File: src/rtl/data_mem_responder_pkg.sv
// Shared types and constants for the data-memory responder.
// Holds the FSM state encoding, default address width and a saturating-add helper.
package data_mem_responder_pkg;

  localparam int DMR_ADDR_W = 17;

  localparam logic [31:0] STALL_MAX = 32'hFFFF_FFFF;

  typedef enum logic [1:0] {
    ST_IDLE    = 2'd0,
    ST_WR_BUSY = 2'd1,
    ST_RD_WAIT = 2'd2,
    ST_RD_DONE = 2'd3
  } dmr_state_e;

  function automatic logic [31:0] sat_inc(
    input logic [31:0] v
  );
    return (v == STALL_MAX) ? v : v + 32'd1;
  endfunction

endpackage

File: src/rtl/data_mem_responder.sv
// MEM-stage responder: posted stores, blocking loads, stall accounting.
// Ports: clk/rst; pipeline memread/memwrite/addr/wdata/alu_ready in,
//   data_ready/load data out; ext_* backing-memory request/ack;
//   err_flag (sticky read+write clash), stall_cycles (saturating).
module data_mem_responder
  import data_mem_responder_pkg::*;
#(
  parameter int ADDR_W = DMR_ADDR_W
) (
  input  logic              clk,
  input  logic              rst,
  input  logic              memread_mem,
  input  logic              memwrite_mem,
  input  logic [31:0]       alu_result_mem,
  input  logic [31:0]       write_data_memory_mem,
  input  logic              alu_ready,
  output logic              data_ready_mem,
  output logic [31:0]       data_from_memory_mem,
  output logic              ext_req,
  output logic              ext_we,
  output logic [ADDR_W-1:0] ext_addr,
  output logic [31:0]       ext_wdata,
  input  logic              ext_ack,
  input  logic [31:0]       ext_rdata,
  output logic              err_flag,
  output logic [31:0]       stall_cycles
);

  dmr_state_e        state;
  logic [31:0]       rdata_q;
  logic [ADDR_W-1:0] word_addr;
  logic              is_ld;
  logic              is_st;
  logic              unused_addr_bits;

  // A read+write clash is handled as a load.
  assign is_ld = memread_mem;
  assign is_st = memwrite_mem & ~memread_mem;

  assign word_addr = alu_result_mem[ADDR_W+1:2];

  assign unused_addr_bits =
    ^{alu_result_mem[31:ADDR_W+2],
      alu_result_mem[1:0]};

  assign data_from_memory_mem = rdata_q;

  always_comb begin
    data_ready_mem = 1'b1;
    unique case (state)
      ST_IDLE: begin
        data_ready_mem = ~is_ld;
      end
      ST_WR_BUSY: begin
        // Loads wait for the posted store;
        // a new store slips in only on ack.
        if (is_ld) begin
          data_ready_mem = 1'b0;
        end else if (is_st) begin
          data_ready_mem = ext_ack;
        end
      end
      ST_RD_WAIT: begin
        data_ready_mem = 1'b0;
      end
      ST_RD_DONE: begin
        data_ready_mem = 1'b1;
      end
      default: begin
        data_ready_mem = 1'b1;
      end
    endcase
  end

  always_ff @(posedge clk or posedge rst) begin
    if (rst) begin
      state        <= ST_IDLE;
      ext_req      <= 1'b0;
      ext_we       <= 1'b0;
      ext_addr     <= '0;
      ext_wdata    <= '0;
      rdata_q      <= '0;
      err_flag     <= 1'b0;
      stall_cycles <= '0;
    end else begin
      if (memread_mem && memwrite_mem) begin
        err_flag <= 1'b1;
      end
      if (!data_ready_mem) begin
        stall_cycles <= sat_inc(stall_cycles);
      end
      unique case (state)
        ST_IDLE: begin
          if (is_ld) begin
            ext_req  <= 1'b1;
            ext_we   <= 1'b0;
            ext_addr <= word_addr;
            state    <= ST_RD_WAIT;
          end else if (is_st && alu_ready) begin
            ext_req   <= 1'b1;
            ext_we    <= 1'b1;
            ext_addr  <= word_addr;
            ext_wdata <= write_data_memory_mem;
            state     <= ST_WR_BUSY;
          end
        end
        ST_WR_BUSY: begin
          if (ext_ack) begin
            if (is_st && alu_ready) begin
              // Chain the next store with no idle gap.
              ext_addr  <= word_addr;
              ext_wdata <= write_data_memory_mem;
            end else begin
              ext_req <= 1'b0;
              ext_we  <= 1'b0;
              state   <= ST_IDLE;
            end
          end
        end
        ST_RD_WAIT: begin
          if (ext_ack) begin
            rdata_q <= ext_rdata;
            ext_req <= 1'b0;
            state   <= ST_RD_DONE;
          end
        end
        ST_RD_DONE: begin
          if (alu_ready) begin
            state <= ST_IDLE;
          end
        end
        default: begin
          state <= ST_IDLE;
        end
      endcase
    end
  end

endmodule
File: config.mk
export PLATFORM = ihp-sg13g2
export DESIGN_NAME = data_mem_responder
export DESIGN_NICKNAME = d
export VERILOG_FILES = /design/src/rtl/data_mem_responder_pkg.sv /design/src/rtl/data_mem_responder.sv
export SDC_FILE = /design/constraint.sdc
export NUM_CORES = 1
export LEC_CHECK = 0
export ABC_AREA = 1
export BUFFER_PORTS_ARGS = -buffer_cell sg13g2_buf_4
export CAP_MARGIN = 40
export CORE_MARGIN = 20
export CORE_UTILIZATION = 51
export CTS_BUF_LIST = sg13g2_buf_4
export DETAILED_ROUTE_END_ITERATION = 6
export PLACE_DENSITY = 0.83
export SLEW_MARGIN = 40
export SYNTH_ARGS = -nofsm -noshare
export SYNTH_HDL_FRONTEND = slang
export SYNTH_SLANG_ARGS = --single-unit
File: constraint.sdc
create_clock -name clk -period 3.8 [get_ports clk]
set_input_delay 0.76 -clock clk [delete_from_list [all_inputs] [get_ports clk]]
set_output_delay 0.76 -clock clk [all_outputs]
set_load 0.01 [all_outputs]
File: ihp-sg13g2_excerpts/config.mk
# From ihp-sg13g2/config.mk (excerpt)
# The design's config.mk overrides what is set with ?=.
export DONT_USE_CELLS += \
sg13g2_lgcp_1 \
sg13g2_sighold \
sg13g2_slgcp_1 \
sg13g2_dfrbp_2
export MIN_ROUTING_LAYER    ?= Metal2
export MAX_ROUTING_LAYER    ?= Metal5
File: ihp-sg13g2_excerpts/tech.lef
# From ihp-sg13g2/lef/sg13g2_tech.lef (excerpt)
LAYER Metal1
  TYPE ROUTING ;
  DIRECTION HORIZONTAL ;
  PITCH 0.42 ;
  WIDTH 0.16 ;
END Metal1
LAYER Metal2
  TYPE ROUTING ;
  DIRECTION VERTICAL ;
  PITCH 0.48 ;
  WIDTH 0.20 ;
END Metal2
LAYER Metal3
  TYPE ROUTING ;
  DIRECTION HORIZONTAL ;
  PITCH 0.42 ;
  WIDTH 0.20 ;
END Metal3
LAYER Metal4
  TYPE ROUTING ;
  DIRECTION VERTICAL ;
  PITCH 0.48 ;
  WIDTH 0.20 ;
END Metal4
LAYER Metal5
  TYPE ROUTING ;
  DIRECTION HORIZONTAL ;
  PITCH 0.42 ;
  WIDTH 0.20 ;
END Metal5
# From ihp-sg13g2/lef/sg13g2_stdcell.lef (excerpt)
SITE CoreSite
  CLASS CORE ;
  SIZE 0.48 BY 3.78 ;
END CoreSite
File: ihp-sg13g2_excerpts/setRC.tcl
# From ihp-sg13g2/setRC.tcl (excerpt)
# kohm/um and pF/um, for estimates until the routed wires are extracted.
set_layer_rc -layer Metal2 -resistance 2.53519E-03 -capacitance 1.69121E-04
set_layer_rc -layer Metal3 -resistance 1.54329E-03 -capacitance 1.82832E-04
set_layer_rc -layer Metal4 -resistance 6.31424E-04 -capacitance 1.66454E-04
set_layer_rc -layer Metal5 -resistance 6.84051E-04 -capacitance 8.57431E-05
set_wire_rc -signal -resistance 2.07259E-03 -capacitance 1.73072E-04
set_wire_rc -clock -resistance 2.48603E-03 -capacitance 1.44812E-04
File: ihp-sg13g2_excerpts/cells.lib
/* Parts of the Liberty data used for synthesis and timing (excerpt, values as in the source).
   Cells: for some kinds of gate, the type with the most total area after synthesis of the first
   run. Some cells of the worst setup path after synthesis of the first run are included. Delay
   tables are given for some arcs of that path, cut to the rows and columns near its slews and
   loads. Other cells, attributes and tables are omitted. */
/* ihp-sg13g2/lib/sg13g2_stdcell_typ_1p20V_25C.lib */
library (sg13g2_stdcell_typ_1p20V_25C) {
  delay_model : table_lookup;
  capacitive_load_unit (1,pf);
  leakage_power_unit : "1pW";
  time_unit : "1ns";
  voltage_unit : "1V";
  nom_temperature : 25;
  nom_voltage : 1.2;
  operating_conditions (sg13g2_stdcell_typ_1p20V_25C) {
    process : 1;
    temperature : 25;
    voltage : 1.2;
  }
  lu_table_template (TIMING_DELAY_7x7ds1) {
    variable_1 : input_net_transition;
    variable_2 : total_output_net_capacitance;
  }
  cell (sg13g2_buf_16) {
    area : 45.36;
    pin (X) {
      direction : "output";
      function : "A";
      timing () {
        related_pin : "A";
        timing_sense : positive_unate;
        timing_type : combinational;
        cell_rise (TIMING_DELAY_7x7ds1) {
          index_1 ("0.0186, 0.0966, 0.174");
          index_2 ("0.001, 0.3744");
          values ( \
            "0.0559696, 0.129942", \
            "0.09361, 0.168776", \
            "0.118026, 0.195208" \
          );
        }
      }
    }
    pin (A) {
      direction : "input";
      capacitance : 0.0170499;
    }
  }
  cell (sg13g2_buf_4) {
    area : 14.5152;
    pin (X) {
      direction : "output";
      function : "A";
      timing () {
        related_pin : "A";
        timing_sense : positive_unate;
        timing_type : combinational;
        cell_fall (TIMING_DELAY_7x7ds1) {
          index_1 ("0.0186, 0.0966, 0.174");
          index_2 ("0.001, 0.0936");
          values ( \
            "0.0624446, 0.126646", \
            "0.0998451, 0.165055", \
            "0.124525, 0.191821" \
          );
        }
      }
    }
    pin (A) {
      direction : "input";
      capacitance : 0.00370215;
    }
  }
  cell (sg13g2_buf_8) {
    area : 23.5872;
    pin (X) {
      direction : "output";
      function : "A";
      timing () {
        related_pin : "A";
        timing_sense : positive_unate;
        timing_type : combinational;
        cell_rise (TIMING_DELAY_7x7ds1) {
          index_1 ("0.0186, 0.0966");
          index_2 ("0.001, 0.1872");
          values ( \
            "0.0558704, 0.128711", \
            "0.0936785, 0.167695" \
          );
        }
      }
    }
    pin (A) {
      direction : "input";
      capacitance : 0.00856578;
    }
  }
  cell (sg13g2_dfrbpq_1) {
    area : 48.9888;
    cell_leakage_power : 510.516;
    pin (Q) {
      direction : "output";
      function : "IQ";
      timing () {
        related_pin : "CLK";
        timing_sense : non_unate;
        timing_type : rising_edge;
        cell_rise (TIMING_DELAY_7x7ds1) {
          index_1 ("0.0186, 0.0966, 0.174");
          index_2 ("0.0234, 0.039, 0.0648");
          values ( \
            "0.221556, 0.264872, 0.336742", \
            "0.259702, 0.303134, 0.374646", \
            "0.28525, 0.328671, 0.400172" \
          );
        }
      }
    }
    pin (CLK) {
      direction : "input";
      capacitance : 0.00276968;
    }
    pin (D) {
      direction : "input";
      capacitance : 0.00141962;
    }
    pin (RESET_B) {
      direction : "input";
      capacitance : 0.00508666;
    }
    ff (IQ,IQN) {
      clear : "RESET_B'";
      clocked_on : "CLK";
      next_state : "D";
    }
  }
  cell (sg13g2_inv_1) {
    area : 5.4432;
    cell_leakage_power : 63.0032;
    pin (Y) {
      direction : "output";
      function : "!(A)";
    }
    pin (A) {
      direction : "input";
      capacitance : 0.00286745;
    }
  }
  cell (sg13g2_mux2_1) {
    area : 18.144;
    cell_leakage_power : 246.339;
    pin (X) {
      direction : "output";
      function : "(!S*A0)+(S*A1)";
    }
    pin (A0) {
      direction : "input";
      capacitance : 0.00278055;
    }
    pin (A1) {
      direction : "input";
      capacitance : 0.00288461;
    }
    pin (S) {
      direction : "input";
      capacitance : 0.00505031;
    }
  }
  cell (sg13g2_nand2_1) {
    area : 7.2576;
    cell_leakage_power : 81.2456;
    pin (Y) {
      direction : "output";
      function : "!(A*B)";
      timing () {
        related_pin : "A";
        timing_sense : negative_unate;
        timing_type : combinational;
        cell_rise (TIMING_DELAY_7x7ds1) {
          index_1 ("0.0186, 0.0966");
          index_2 ("0.001, 0.0234");
          values ( \
            "0.022718, 0.0868603", \
            "0.0437056, 0.129513" \
          );
        }
      }
    }
    pin (A) {
      direction : "input";
      capacitance : 0.00288593;
    }
    pin (B) {
      direction : "input";
      capacitance : 0.00297812;
    }
  }
  cell (sg13g2_nor3_2) {
    area : 16.3296;
    pin (Y) {
      direction : "output";
      function : "!(A+B+C)";
      timing () {
        related_pin : "C";
        timing_sense : negative_unate;
        timing_type : combinational;
        cell_rise (TIMING_DELAY_7x7ds1) {
          index_1 ("0.0186, 0.0966, 0.174, 0.3294");
          index_2 ("0.001, 0.0468");
          values ( \
            "0.0462979, 0.253526", \
            "0.0695274, 0.282839", \
            "0.0837911, 0.313448", \
            "0.103388, 0.372808" \
          );
        }
      }
    }
    pin (A) {
      direction : "input";
      capacitance : 0.00575969;
    }
    pin (B) {
      direction : "input";
      capacitance : 0.0057518;
    }
    pin (C) {
      direction : "input";
      capacitance : 0.00557185;
    }
  }
  cell (sg13g2_xnor2_1) {
    area : 14.5152;
    cell_leakage_power : 194.767;
    pin (Y) {
      direction : "output";
      function : "!(A^B)";
    }
    pin (A) {
      direction : "input";
      capacitance : 0.00562179;
    }
    pin (B) {
      direction : "input";
      capacitance : 0.00508831;
    }
  }
}
## The excerpt's cells in the synthesized netlist of the first run

Instances and area:

| library cell | count | area (um2) |
|---|---|---|
| dfrbpq_1 | 118 | 5780.7 |
| mux2_1 | 81 | 1469.7 |
| nand2_1 | 71 | 515.3 |
| xnor2_1 | 14 | 203.2 |
| inv_1 | 30 | 163.3 |
| nor3_2 | 5 | 81.6 |
| buf_16 | 1 | 45.4 |
| buf_4 | 2 | 29.0 |
| buf_8 | 1 | 23.6 |
| other types (14) | 131 | 1219.2 |
| total | 454 | 9531.0 |

## Worst setup path after synthesis of the first run, arc by arc

OpenSTA, ideal clock, no wires.

| launch | value |
|---|---|
| kind | flip-flop to flip-flop |
| clock arrival at the launching flip-flop | 0.0000 ns |

Arc by arc:

| library cell | timing arc | edges | input transition (ns) | load (pF) | arc delay (ns) | arrival at the output (ns) |
|---|---|---|---|---|---|---|
| dfrbpq_1 | CLK -> Q | rise -> rise | 0.0000 | 0.0300 | 0.2309 | 0.2309 |
| nand2_2 | B -> Y | rise -> fall | 0.1297 | 0.0136 | 0.0963 | 0.3272 |
| nor3_2 | C -> Y | fall -> rise | 0.0682 | 0.0170 | 0.1349 | 0.4621 |
| nand4_1 | A -> Y | rise -> fall | 0.1462 | 0.0136 | 0.2054 | 0.6674 |
| nor3_2 | C -> Y | fall -> rise | 0.1944 | 0.0170 | 0.1682 | 0.8356 |
| nand4_1 | A -> Y | rise -> fall | 0.1618 | 0.0133 | 0.2077 | 1.0434 |
| nor3_2 | C -> Y | fall -> rise | 0.1933 | 0.0141 | 0.1531 | 1.1965 |
| nand4_1 | A -> Y | rise -> fall | 0.1452 | 0.0133 | 0.2023 | 1.3988 |
| nor3_2 | C -> Y | fall -> rise | 0.1913 | 0.0081 | 0.1224 | 1.5212 |
| nand4_1 | A -> Y | rise -> fall | 0.1113 | 0.0160 | 0.2138 | 1.7350 |
| nor3_2 | C -> Y | fall -> rise | 0.2137 | 0.0110 | 0.1413 | 1.8763 |
| nand4_1 | A -> Y | rise -> fall | 0.1308 | 0.0036 | 0.1133 | 1.9896 |
| buf_4 | A -> X | fall -> fall | 0.0936 | 0.0190 | 0.1111 | 2.1007 |
| nand2_2 | A -> Y | fall -> rise | 0.0318 | 0.0126 | 0.0414 | 2.1420 |
| buf_8 | A -> X | rise -> rise | 0.0570 | 0.0437 | 0.0913 | 2.2333 |
| buf_16 | A -> X | rise -> rise | 0.0366 | 0.0568 | 0.0757 | 2.3091 |
| nand2_2 | A -> Y | rise -> fall | 0.0288 | 0.0028 | 0.0346 | 2.3437 |
| nand2_1 | A -> Y | fall -> rise | 0.0344 | 0.0014 | 0.0282 | 2.3720 |

| end of the path | value |
|---|---|
| arrival | 2.3720 ns |
| data required time | 3.6816 ns |
| path slack | 1.3096 ns |

==> results of run 1 <==
## how the worst max path moves through the flow
| stage | startpoint | to | slack [ns] | cells past startpoint |
|---|---|---|---|---|
| after global routing | stall_cycles[0]$_DFFE_PP0P_ | stall_cycles[20]$_DFFE_PP0P_ | 0.02 | 16 |
| final | stall_cycles[0]$_DFFE_PP0P_ | stall_cycles[20]$_DFFE_PP0P_ | 0.40 | 16 |
| after floorplan | rst | data_from_memory_mem[0]$_DFFE_PP0P_ | 0.81 | 1 |
| after CTS | stall_cycles[0]$_DFFE_PP0P_ | stall_cycles[20]$_DFFE_PP0P_ | 0.43 | 16 |
| after detailed placement | stall_cycles[0]$_DFFE_PP0P_ | stall_cycles[15]$_DFFE_PP0P_ | 0.45 | 16 |
| after global placement | stall_cycles[0]$_DFFE_PP0P_ | stall_cycles[20]$_DFFE_PP0P_ | 0.69 | 16 |
## layer usage
layer | global-route usage, % | routed length (µm) | vias to the layer above
Metal5 | 0 | 41 | -
Metal4 | 0.1173 | 366 | 2
Metal3 | 13.89 | 9355 | 61
Metal2 | 24.39 | 11800 | 1946
Metal1 | - | - | 2177
## cell usage in the layout, fill, tap and decap left out, drive strengths merged
cell type    n
o21ai       10
nor2b        5
mux2        81
xor2         7
inv         40
a22oi        1
nor4         1
a21oi        7
nand2       83
dfrbpq     118
nor2        13
a21o         1
nor3        12
nand4        8
xnor2       14
buf        294
nand3       41
## worst max-delay path, stage by stage (launching register included)
cell and delay (ns):
dfrbpq_1 0.24, nand2_2 0.10, nor3_2 0.19, nand4_1 0.26, nor3_2 0.23, nand4_1 0.29
nor3_2 0.21, nand4_1 0.25, nor3_2 0.16, nand4_1 0.30, nor3_2 0.18, nand4_1 0.30
nand2_2 0.09, buf_1 0.17, buf_1 0.19, nand2_1 0.08, nand2_1 0.04
## cell type report
cell class / instances / area (µm²) / share of cell area, %
inverter: 30 / 163.3 / 1.226
sequential: 118 / 5781 / 43.42
multi-input combinational: 284 / 3353 / 25.18
clock inverter: 10 / 54.43 / 0.4088
timing repair buffer: 245 / 3251 / 24.42
clock buffer: 49 / 711.2 / 5.342
## cell families (layout without fill, tap and decap cells)
group | after synthesis | count (layout) | synth area share [%]
simple gates | 163 | 163 | 14.70
flops | 118 | 118 | 60.65
mux | 81 | 81 | 15.42
buf+inv | 52 | 334 | 4.169
xor+xnor | 21 | 21 | 3.198
compound gates | 19 | 19 | 1.865
## stage by stage
step                      instances  hold slack (ns)  cell area, µm²  setup WS, ns
final                           736           0.2949           13310        0.3971
after global routing            736           0.3061           13310       0.02208
after CTS                       736           0.2945           13310        0.4323
after detailed placement        677           0.2835           12550        0.4463
after global placement          677           0.2770           12550        0.6908
after floorplan                 454           0.2911            9531        0.8100
## flip-flops by register name, summed over array words and instances, names as in the netlist
name and count:
data_from_memory_mem 32, ext_wdata 32, stall_cycles 32, ext_addr 17, state 2, err_flag 1, ext_req 1, ext_we 1
## power breakdown
group | total [mW] | internal, mW | switching [mW]
clock | 0.834 | 0.477 | 0.357
combinational | 1.33 | 0.799 | 0.529
sequential | 2.52 | 2.33 | 0.191
==> impl_metrics.env, run 1 <==
export IMPL_max_freq_mhz=293.9
export IMPL_area_growth_pct=39.69
export IMPL_cts_tree="done"
export IMPL_clockBufferDepth=3
export IMPL_die_height_um=176.7
export IMPL_utilization_pct=73.82
export IMPL_hold_end="err_flag$_DFFE_PP0P_"
export IMPL_crit_reg2reg_launch="stall_cycles[0]$_DFFE_PP0P_"
export IMPL_initial_utilization_pct=52.85
export IMPL_wirelength_mm=21.56
export IMPL_drv_slew=0
export IMPL_final_nets=830
export IMPL_postRouteAntennaNets=0
export IMPL_post_route_min_period_ns=3.403
export IMPL_fillers=744
export IMPL_clk_latency_ns=0.37
export IMPL_synth_area_top_cells="dfrbpq_1 (61%), mux2_1 (15%), nand2_1 (5.4%)"
export IMPL_critPathKind="reg -> reg"
export IMPL_root_buffer="buf_4"
export IMPL_port_buffers=203
export IMPL_rows=35
export IMPL_setup_violations=0
export IMPL_core_area_um2=18040
export IMPL_h_tree_depth=5
export IMPL_p_leak_nw=415.9
export IMPL_cts_hold_buf=0
export IMPL_place_gp_congestion=0.5898
export IMPL_worstRegToRegCells=16
export IMPL_violations="max-fanout violations"
export IMPL_drv_cap=0
export IMPL_synthCells=454
export IMPL_die_w_um=176.7
export IMPL_hold_viol_final=0
export IMPL_synth_ff_type="dfrbpq_1"
export IMPL_ir_drop_mv=4.054
export IMPL_synth_most_common_cell="dfrbpq_1"
export IMPL_grt_pass1_wl_mm=32.48
export IMPL_grt_total_usage_pct=9.278
export IMPL_first_global_vias=4463
export IMPL_cts_resized=0
export IMPL_ios=219
export IMPL_cp_required_ns=4.05
export IMPL_path_max_fanout=8
export IMPL_yosys_warnings=1
export IMPL_synth_nets=556
export IMPL_p_total_mw=4.685
export IMPL_clk_pin_slew_ns=0.04
export IMPL_r2r_end="stall_cycles[20]$_DFFE_PP0P_"
export IMPL_netlist_top_cell_by_area="dfrbpq_1"
export IMPL_antenna_cells=0
export IMPL_vias=4186
export IMPL_whs_path_depth=1
export IMPL_drv_fanout=1
export IMPL_tapCellCount=0
export IMPL_skew_ns=0.01100
export IMPL_rsz0062_at_grt="false"
export IMPL_yosys_register_bits=118
export IMPL_drt_iter0_markers=214
export IMPL_via_per_inst=5.688
export IMPL_finalSetupTns_ns=0
export IMPL_antenna_found_initial=0
export IMPL_gr_total_overflow=0
export IMPL_synth_cell_types=23
export IMPL_dieArea_um2=31220
export IMPL_synth_top_area_share_pct=60.65
export IMPL_grt_max_degree=17
export IMPL_drc=0
export IMPL_arrival_ns=3.65
export IMPL_hp_start="err_flag$_DFFE_PP0P_"
export IMPL_r2r_setup_slack_ns=0.40
export IMPL_syn_avg_cell_area_um2=20.99
export IMPL_cts_setup_buffers=0
export IMPL_status="complete, but fails checks"
export IMPL_cts_sinks=118
export IMPL_synth_area_um2=9531
export IMPL_dpl_hpwl_mm=17.15
export IMPL_hold_path_class="reg -> reg"
export IMPL_drive_above_1_share_pct=36.55
export IMPL_yosysSeqAreaShare_pct=60.65
export IMPL_worst_slew_pin_slew_ns=0.3123
export IMPL_crit_path_end_kind="flip-flop"
export IMPL_relSlewSlack_pct=87.55
export IMPL_yosys_top_cells_count="dfrbpq_1 (118), mux2_1 (81), nand2_1 (71)"
export IMPL_start_kind="flip-flop"
export IMPL_pwr_density_cell_nw_per_um2=351.9
export IMPL_cts_buffers=49
export IMPL_period_share_pct=89.55
export IMPL_dr_pass1_iters=5
export IMPL_routedWlPerCell_um=29.29
No activity file was read; power rests on OpenSTA's default activity.
==> run 2: changes to the inputs <==
Settings changed: RECOVER_POWER from default to 25.
==> run 2 against run 1 <==
The flow still finishes with violations (max-fanout violations). Global-route usage unchanged. Routed wire length up 0.26%. Worst hold slack worse by 0.0013 ns. Clock skew rose by 0.0015 ns. Utilization down 0.080 points. Critical endpoint unchanged. Highest routed layer unchanged.
==> impl_metrics.env, run 2 (synthesis gave the netlist of run 1 again) <==
export IMPL_status="complete, but fails checks"
export IMPL_violations="max-fanout violations"
export IMPL_dieArea_um2=31220
export IMPL_relSlewSlack_pct=87.56
export IMPL_wirelength_mm=21.62
export IMPL_rows=35
export IMPL_grt_pass1_wl_mm=32.48
export IMPL_dpl_hpwl_mm=17.15
export IMPL_root_buffer="buf_4"
export IMPL_pwr_density_cell_nw_per_um2=352.3
export IMPL_routedWlPerCell_um=29.37
export IMPL_layout_common_cells="buf_4 (249), dfrbpq_1 (118), mux2_1 (81)"
export IMPL_gr_total_overflow=0
export IMPL_die_w_um=176.7
export IMPL_cts_hold_buf=0
export IMPL_cts_sinks=118
export IMPL_arrival_ns=3.67
export IMPL_area_growth_pct=39.54
export IMPL_cts_tree="done"
export IMPL_finalSetupTns_ns=0
export IMPL_hold_viol_final=0
export IMPL_slowest_stage="nand4_1"
export IMPL_h_tree_depth=5
export IMPL_max_freq_mhz=292.8
export IMPL_initial_utilization_pct=52.85
export IMPL_whs_ns=0.2936
export IMPL_cp_num_buf_inv=2
export IMPL_p_total_mw=4.686
export IMPL_setup_violations=0
export IMPL_place_gp_congestion=0.5898
export IMPL_start_kind="flip-flop"
export IMPL_core_area_um2=18040
export IMPL_die_height_um=176.7
export IMPL_placed_area_um2=12550
export IMPL_port_buffers=203
export IMPL_worst_slew_pin_slew_ns=0.3120
export IMPL_period_share_pct=89.86
export IMPL_ir_drop_mv=4.061
export IMPL_rsz0062_at_grt="false"
export IMPL_path_max_fanout=8
export IMPL_tapCellCount=0
export IMPL_drv_fanout=1
export IMPL_post_route_min_period_ns=3.415
export IMPL_clk_pin_slew_ns=0.04
export IMPL_cts_buffers=49
export IMPL_crit_path_end_kind="flip-flop"
export IMPL_dr_pass1_iters=4
export IMPL_drc=0
export IMPL_clk_latency_ns=0.38
export IMPL_cts_resized=0
export IMPL_ios=219
export IMPL_critPathTopFamily="simple AND/OR/NAND/NOR gates"
export IMPL_drv_slew=0
export IMPL_finalInstanceArea_um2=13300
export IMPL_hold_path_class="reg -> reg"
export IMPL_grt_total_usage_pct=9.278
export IMPL_p_leak_nw=416.5
export IMPL_fillers=744
export IMPL_critical_path_max_stage_delay_ns=0.31
export IMPL_grt_max_degree=17
export IMPL_clockBufferDepth=3
export IMPL_layout_commonest_cell="buf_4"
export IMPL_skew_ns=0.01254
export IMPL_final_nets=830
export IMPL_seqCellArea_um2=5781
export IMPL_vias=4230
export IMPL_first_global_vias=4463
export IMPL_cts_setup_buffers=0
export IMPL_antenna_found_initial=0
export IMPL_drt_iter0_markers=198
export IMPL_critPathKind="reg -> reg"
export IMPL_via_per_inst=5.747
export IMPL_crit_chain="nand2_2 -> nor3_2 -> nand4_1 -> nor3_2 -> nand4_1 -> nor3_2 -> nand4_1 -> nor3_2 -> nand4_1 -> nor3_2 -> nand4_1 -> nand2_2 -> buf_1 -> buf_1 -> nand2_1 -> nand2_1"
export IMPL_drv_cap=0
export IMPL_antenna_cells=0
export IMPL_postRouteAntennaNets=0
export IMPL_multi_input_area_um2=3353
export IMPL_drive_above_1_share_pct=36.14
export IMPL_cp_required_ns=4.05
run 2: cell types whose count changed in the layout (fill, tap and decap cells not counted):
cell,change
buf_4,-3
dlygate4sd2_1,+1
buf_1,+2
run 2: where the power goes:
group | total (mW) | internal, mW | switching, mW
clock network | 0.836 | 0.477 | 0.358
logic | 1.33 | 0.798 | 0.529
registers | 2.52 | 2.33 | 0.191
run 2: layout make-up:
class                   count  share of cell area [%]
clock buffers              49                   5.348
clock inverters            10                  0.4093
repair buffers            245                   24.34
multi-input cells         284                   25.21
inverters                  30                   1.228
flip-flops and latches    118                   43.47
run 2: final timing paths:
| kind | start | endpoint | slack (ns) | depth (start not counted) |
|---|---|---|---|---|
| worst min register to register | ext_we$_DFFE_PP0P_ | ext_we$_DFFE_PP0P_ | 0.29 | 2 |
| worst max-delay path | stall_cycles[0]$_DFFE_PP0P_ | stall_cycles[20]$_DFFE_PP0P_ | 0.39 | 16 |
| max in group asynchronous | rst | ext_wdata[15]$_DFFE_PP0P_ | 1.94 | 6 |
| worst max register to register | stall_cycles[0]$_DFFE_PP0P_ | stall_cycles[20]$_DFFE_PP0P_ | 0.39 | 16 |
| worst min-delay path | ext_we$_DFFE_PP0P_ | ext_we$_DFFE_PP0P_ | 0.29 | 2 |
| min in group asynchronous | rst | ext_addr[6]$_DFFE_PP0P_ | 0.87 | 2 |
run 2: per-stage QoR:
stage,worst slack (ns),utilization (%),instances
6_report,0.3852,73.74,736
5_1_grt,0.02208,73.74,736
4_1_cts,0.4323,73.82,736
3_5_place_dp,0.4463,69.58,677
3_3_place_gp,0.6908,69.58,677
2_1_floorplan,0.8100,-,454
run 2: tightest hold or removal path, cell delays in order (launching register included):
cell	delay [ns]
dfrbpq_1	0.18
nand2_1	0.04
o21ai_1	0.04
run 2: metal layers:
metal	vias up	global-route usage, %	wire, µm
Metal5	-	0	4
Metal4	2	0.1173	368
Metal3	85	13.89	9392
Metal2	1966	24.39	11850
Metal1	2177	-	-
==> run 3: changes to the inputs <==
Settings changed: CAP_MARGIN 40 to 0, CTS_BUF_LIST sg13g2_buf_4 to sg13g2_buf_4 sg13g2_buf_8, RECOVER_POWER 25 to default.
==> run 3 against run 2 <==
The run still ends with max-fanout violations unresolved. Sequential power hardly changed. Critical path depth stayed put. Design area is 1.2% higher. Power is 4.0% higher. Maximum frequency is 0.43% lower. Utilization is 0.89 points higher. Critical endpoint unchanged. Largest cell class unchanged. Highest routed layer is now Metal4.
==> impl_metrics.env, run 3 (synthesis gave the netlist of run 1 again) <==
export IMPL_status="complete, but fails checks"
export IMPL_violations="max-fanout violations"
export IMPL_routedWlPerCell_um=29.51
export IMPL_root_buffer="buf_4"
export IMPL_max_freq_mhz=291.6
export IMPL_dpl_hpwl_mm=17.15
export IMPL_wirelength_mm=21.72
export IMPL_arrival_ns=3.73
export IMPL_rows=35
export IMPL_wl_metal4_um=394
export IMPL_post_route_min_period_ns=3.429
export IMPL_dr_pass1_iters=4
export IMPL_grt_max_degree=17
export IMPL_wl_metal3_mm=9.407
export IMPL_multi_input_area_um2=3353
export IMPL_path_max_fanout=8
export IMPL_cts_buffers=49
export IMPL_area_growth_pct=41.21
export IMPL_skew_ns=0.01039
export IMPL_cp_required_ns=4.10
export IMPL_clk_latency_ns=0.43
export IMPL_cts_resized=0
export IMPL_drc=0
export IMPL_seqCellArea_um2=5781
export IMPL_period_share_pct=90.25
export IMPL_metal2_length_mm=11.92
export IMPL_relSlewSlack_pct=87.90
export IMPL_layout_common_cells="buf_4 (236), dfrbpq_1 (118), mux2_1 (81)"
export IMPL_tapCellCount=0
export IMPL_gr_total_overflow=0
export IMPL_crit_path_end_kind="flip-flop"
export IMPL_finalSetupTns_ns=0
export IMPL_initial_utilization_pct=52.85
export IMPL_ir_drop_mv=4.947
export IMPL_cts_hold_buf=0
export IMPL_drv_fanout=1
export IMPL_cts_tree="done"
export IMPL_core_area_um2=18040
export IMPL_grt_total_usage_pct=9.361
export IMPL_die_height_um=176.7
export IMPL_p_leak_nw=414.5
export IMPL_worst_slew_pin_slew_ns=0.3034
export IMPL_ios=219
export IMPL_rsz0062_at_grt="false"
export IMPL_pwr_density_cell_nw_per_um2=362.1
export IMPL_drv_slew=0
export IMPL_first_global_vias=4477
export IMPL_antenna_found_initial=0
export IMPL_vias=4161
export IMPL_cts_setup_buffers=0
export IMPL_hold_viol_final=0
export IMPL_drive_above_1_share_pct=36.55
export IMPL_dieArea_um2=31220
export IMPL_antenna_cells=0
export IMPL_fillers=726
export IMPL_critPathKind="reg -> reg"
export IMPL_cts_sinks=118
export IMPL_utilization_pct=74.63
export IMPL_drt_iter0_markers=228
export IMPL_whs_ns=0.2928
export IMPL_postRouteAntennaNets=0
export IMPL_layout_commonest_cell="buf_4"
export IMPL_dpl_cell_count=677
export IMPL_die_w_um=176.7
export IMPL_final_nets=830
export IMPL_clockBufferDepth=3
export IMPL_instances_no_fill=736
export IMPL_hold_path_class="reg -> reg"
export IMPL_via_per_inst=5.654
export IMPL_port_buffers=203
export IMPL_grt_pass1_wl_mm=32.76
export IMPL_clk_pin_slew_ns=0.04
export IMPL_place_gp_congestion=0.5898
export IMPL_drv_cap=0
export IMPL_h_tree_depth=5
export IMPL_start_kind="flip-flop"
export IMPL_setup_violations=0
==> run 3: stage by stage <==
step / instance area [µm²] / setup slack (ns) / power, mW
2_1_floorplan: 9531 / 0.8100 / 3.121
3_3_place_gp: 12550 / 0.6908 / 3.835
3_5_place_dp: 12550 / 0.4463 / 3.880
4_1_cts: 13460 / 0.4289 / 4.910
5_1_grt: 13460 / 0.01744 / 5.081
6_report: 13460 / 0.3706 / 4.874
==> run 3: final timing paths <==
| path | cells past startpoint | start | slack, ns | to |
|---|---|---|---|---|
| max in group asynchronous | 6 | rst | 2.13 | ext_wdata[15]$_DFFE_PP0P_ |
| hold reg to reg | 2 | ext_we$_DFFE_PP0P_ | 0.29 | ext_we$_DFFE_PP0P_ |
| min in group asynchronous | 2 | rst | 0.68 | ext_addr[6]$_DFFE_PP0P_ |
| setup reg to reg | 16 | stall_cycles[0]$_DFFE_PP0P_ | 0.37 | stall_cycles[20]$_DFFE_PP0P_ |
| setup / recovery | 16 | stall_cycles[0]$_DFFE_PP0P_ | 0.37 | stall_cycles[20]$_DFFE_PP0P_ |
| hold / removal | 2 | ext_we$_DFFE_PP0P_ | 0.29 | ext_we$_DFFE_PP0P_ |
==> run 3: critical path: stages (launching register included) <==
cell      delay [ns]
dfrbpq_1        0.24
nand2_2         0.10
nor3_2          0.20
nand4_1         0.26
nor3_2          0.23
nand4_1         0.29
nor3_2          0.21
nand4_1         0.25
nor3_2          0.16
nand4_1         0.29
nor3_2          0.18
nand4_1         0.31
nand2_2         0.10
buf_1           0.17
buf_1           0.19
nand2_1         0.08
nand2_1         0.04
==> run 3: power by group <==
part	total [mW]	switching, mW	internal (mW)
clock	1.02	0.390	0.632
combinational	1.33	0.530	0.799
sequential	2.52	0.191	2.33
total	4.87	1.11	3.76
==> run 3: final cells by class <==
| type | count | share of cell area [%] |
|---|---|---|
| inverter | 30 | 1.213 |
| timing repair buffer | 245 | 24.16 |
| clock inverter | 10 | 0.4044 |
| clock buffer | 49 | 6.363 |
| sequential | 118 | 42.95 |
| multi-input combinational | 284 | 24.91 |
==> run 3: layer usage <==
metal / GRT usage, % / part of all wire (%)
Metal5: 0 / 0
Metal4: 0.2492 / 1.8
Metal3: 14.04 / 43
Metal2: 24.45 / 55
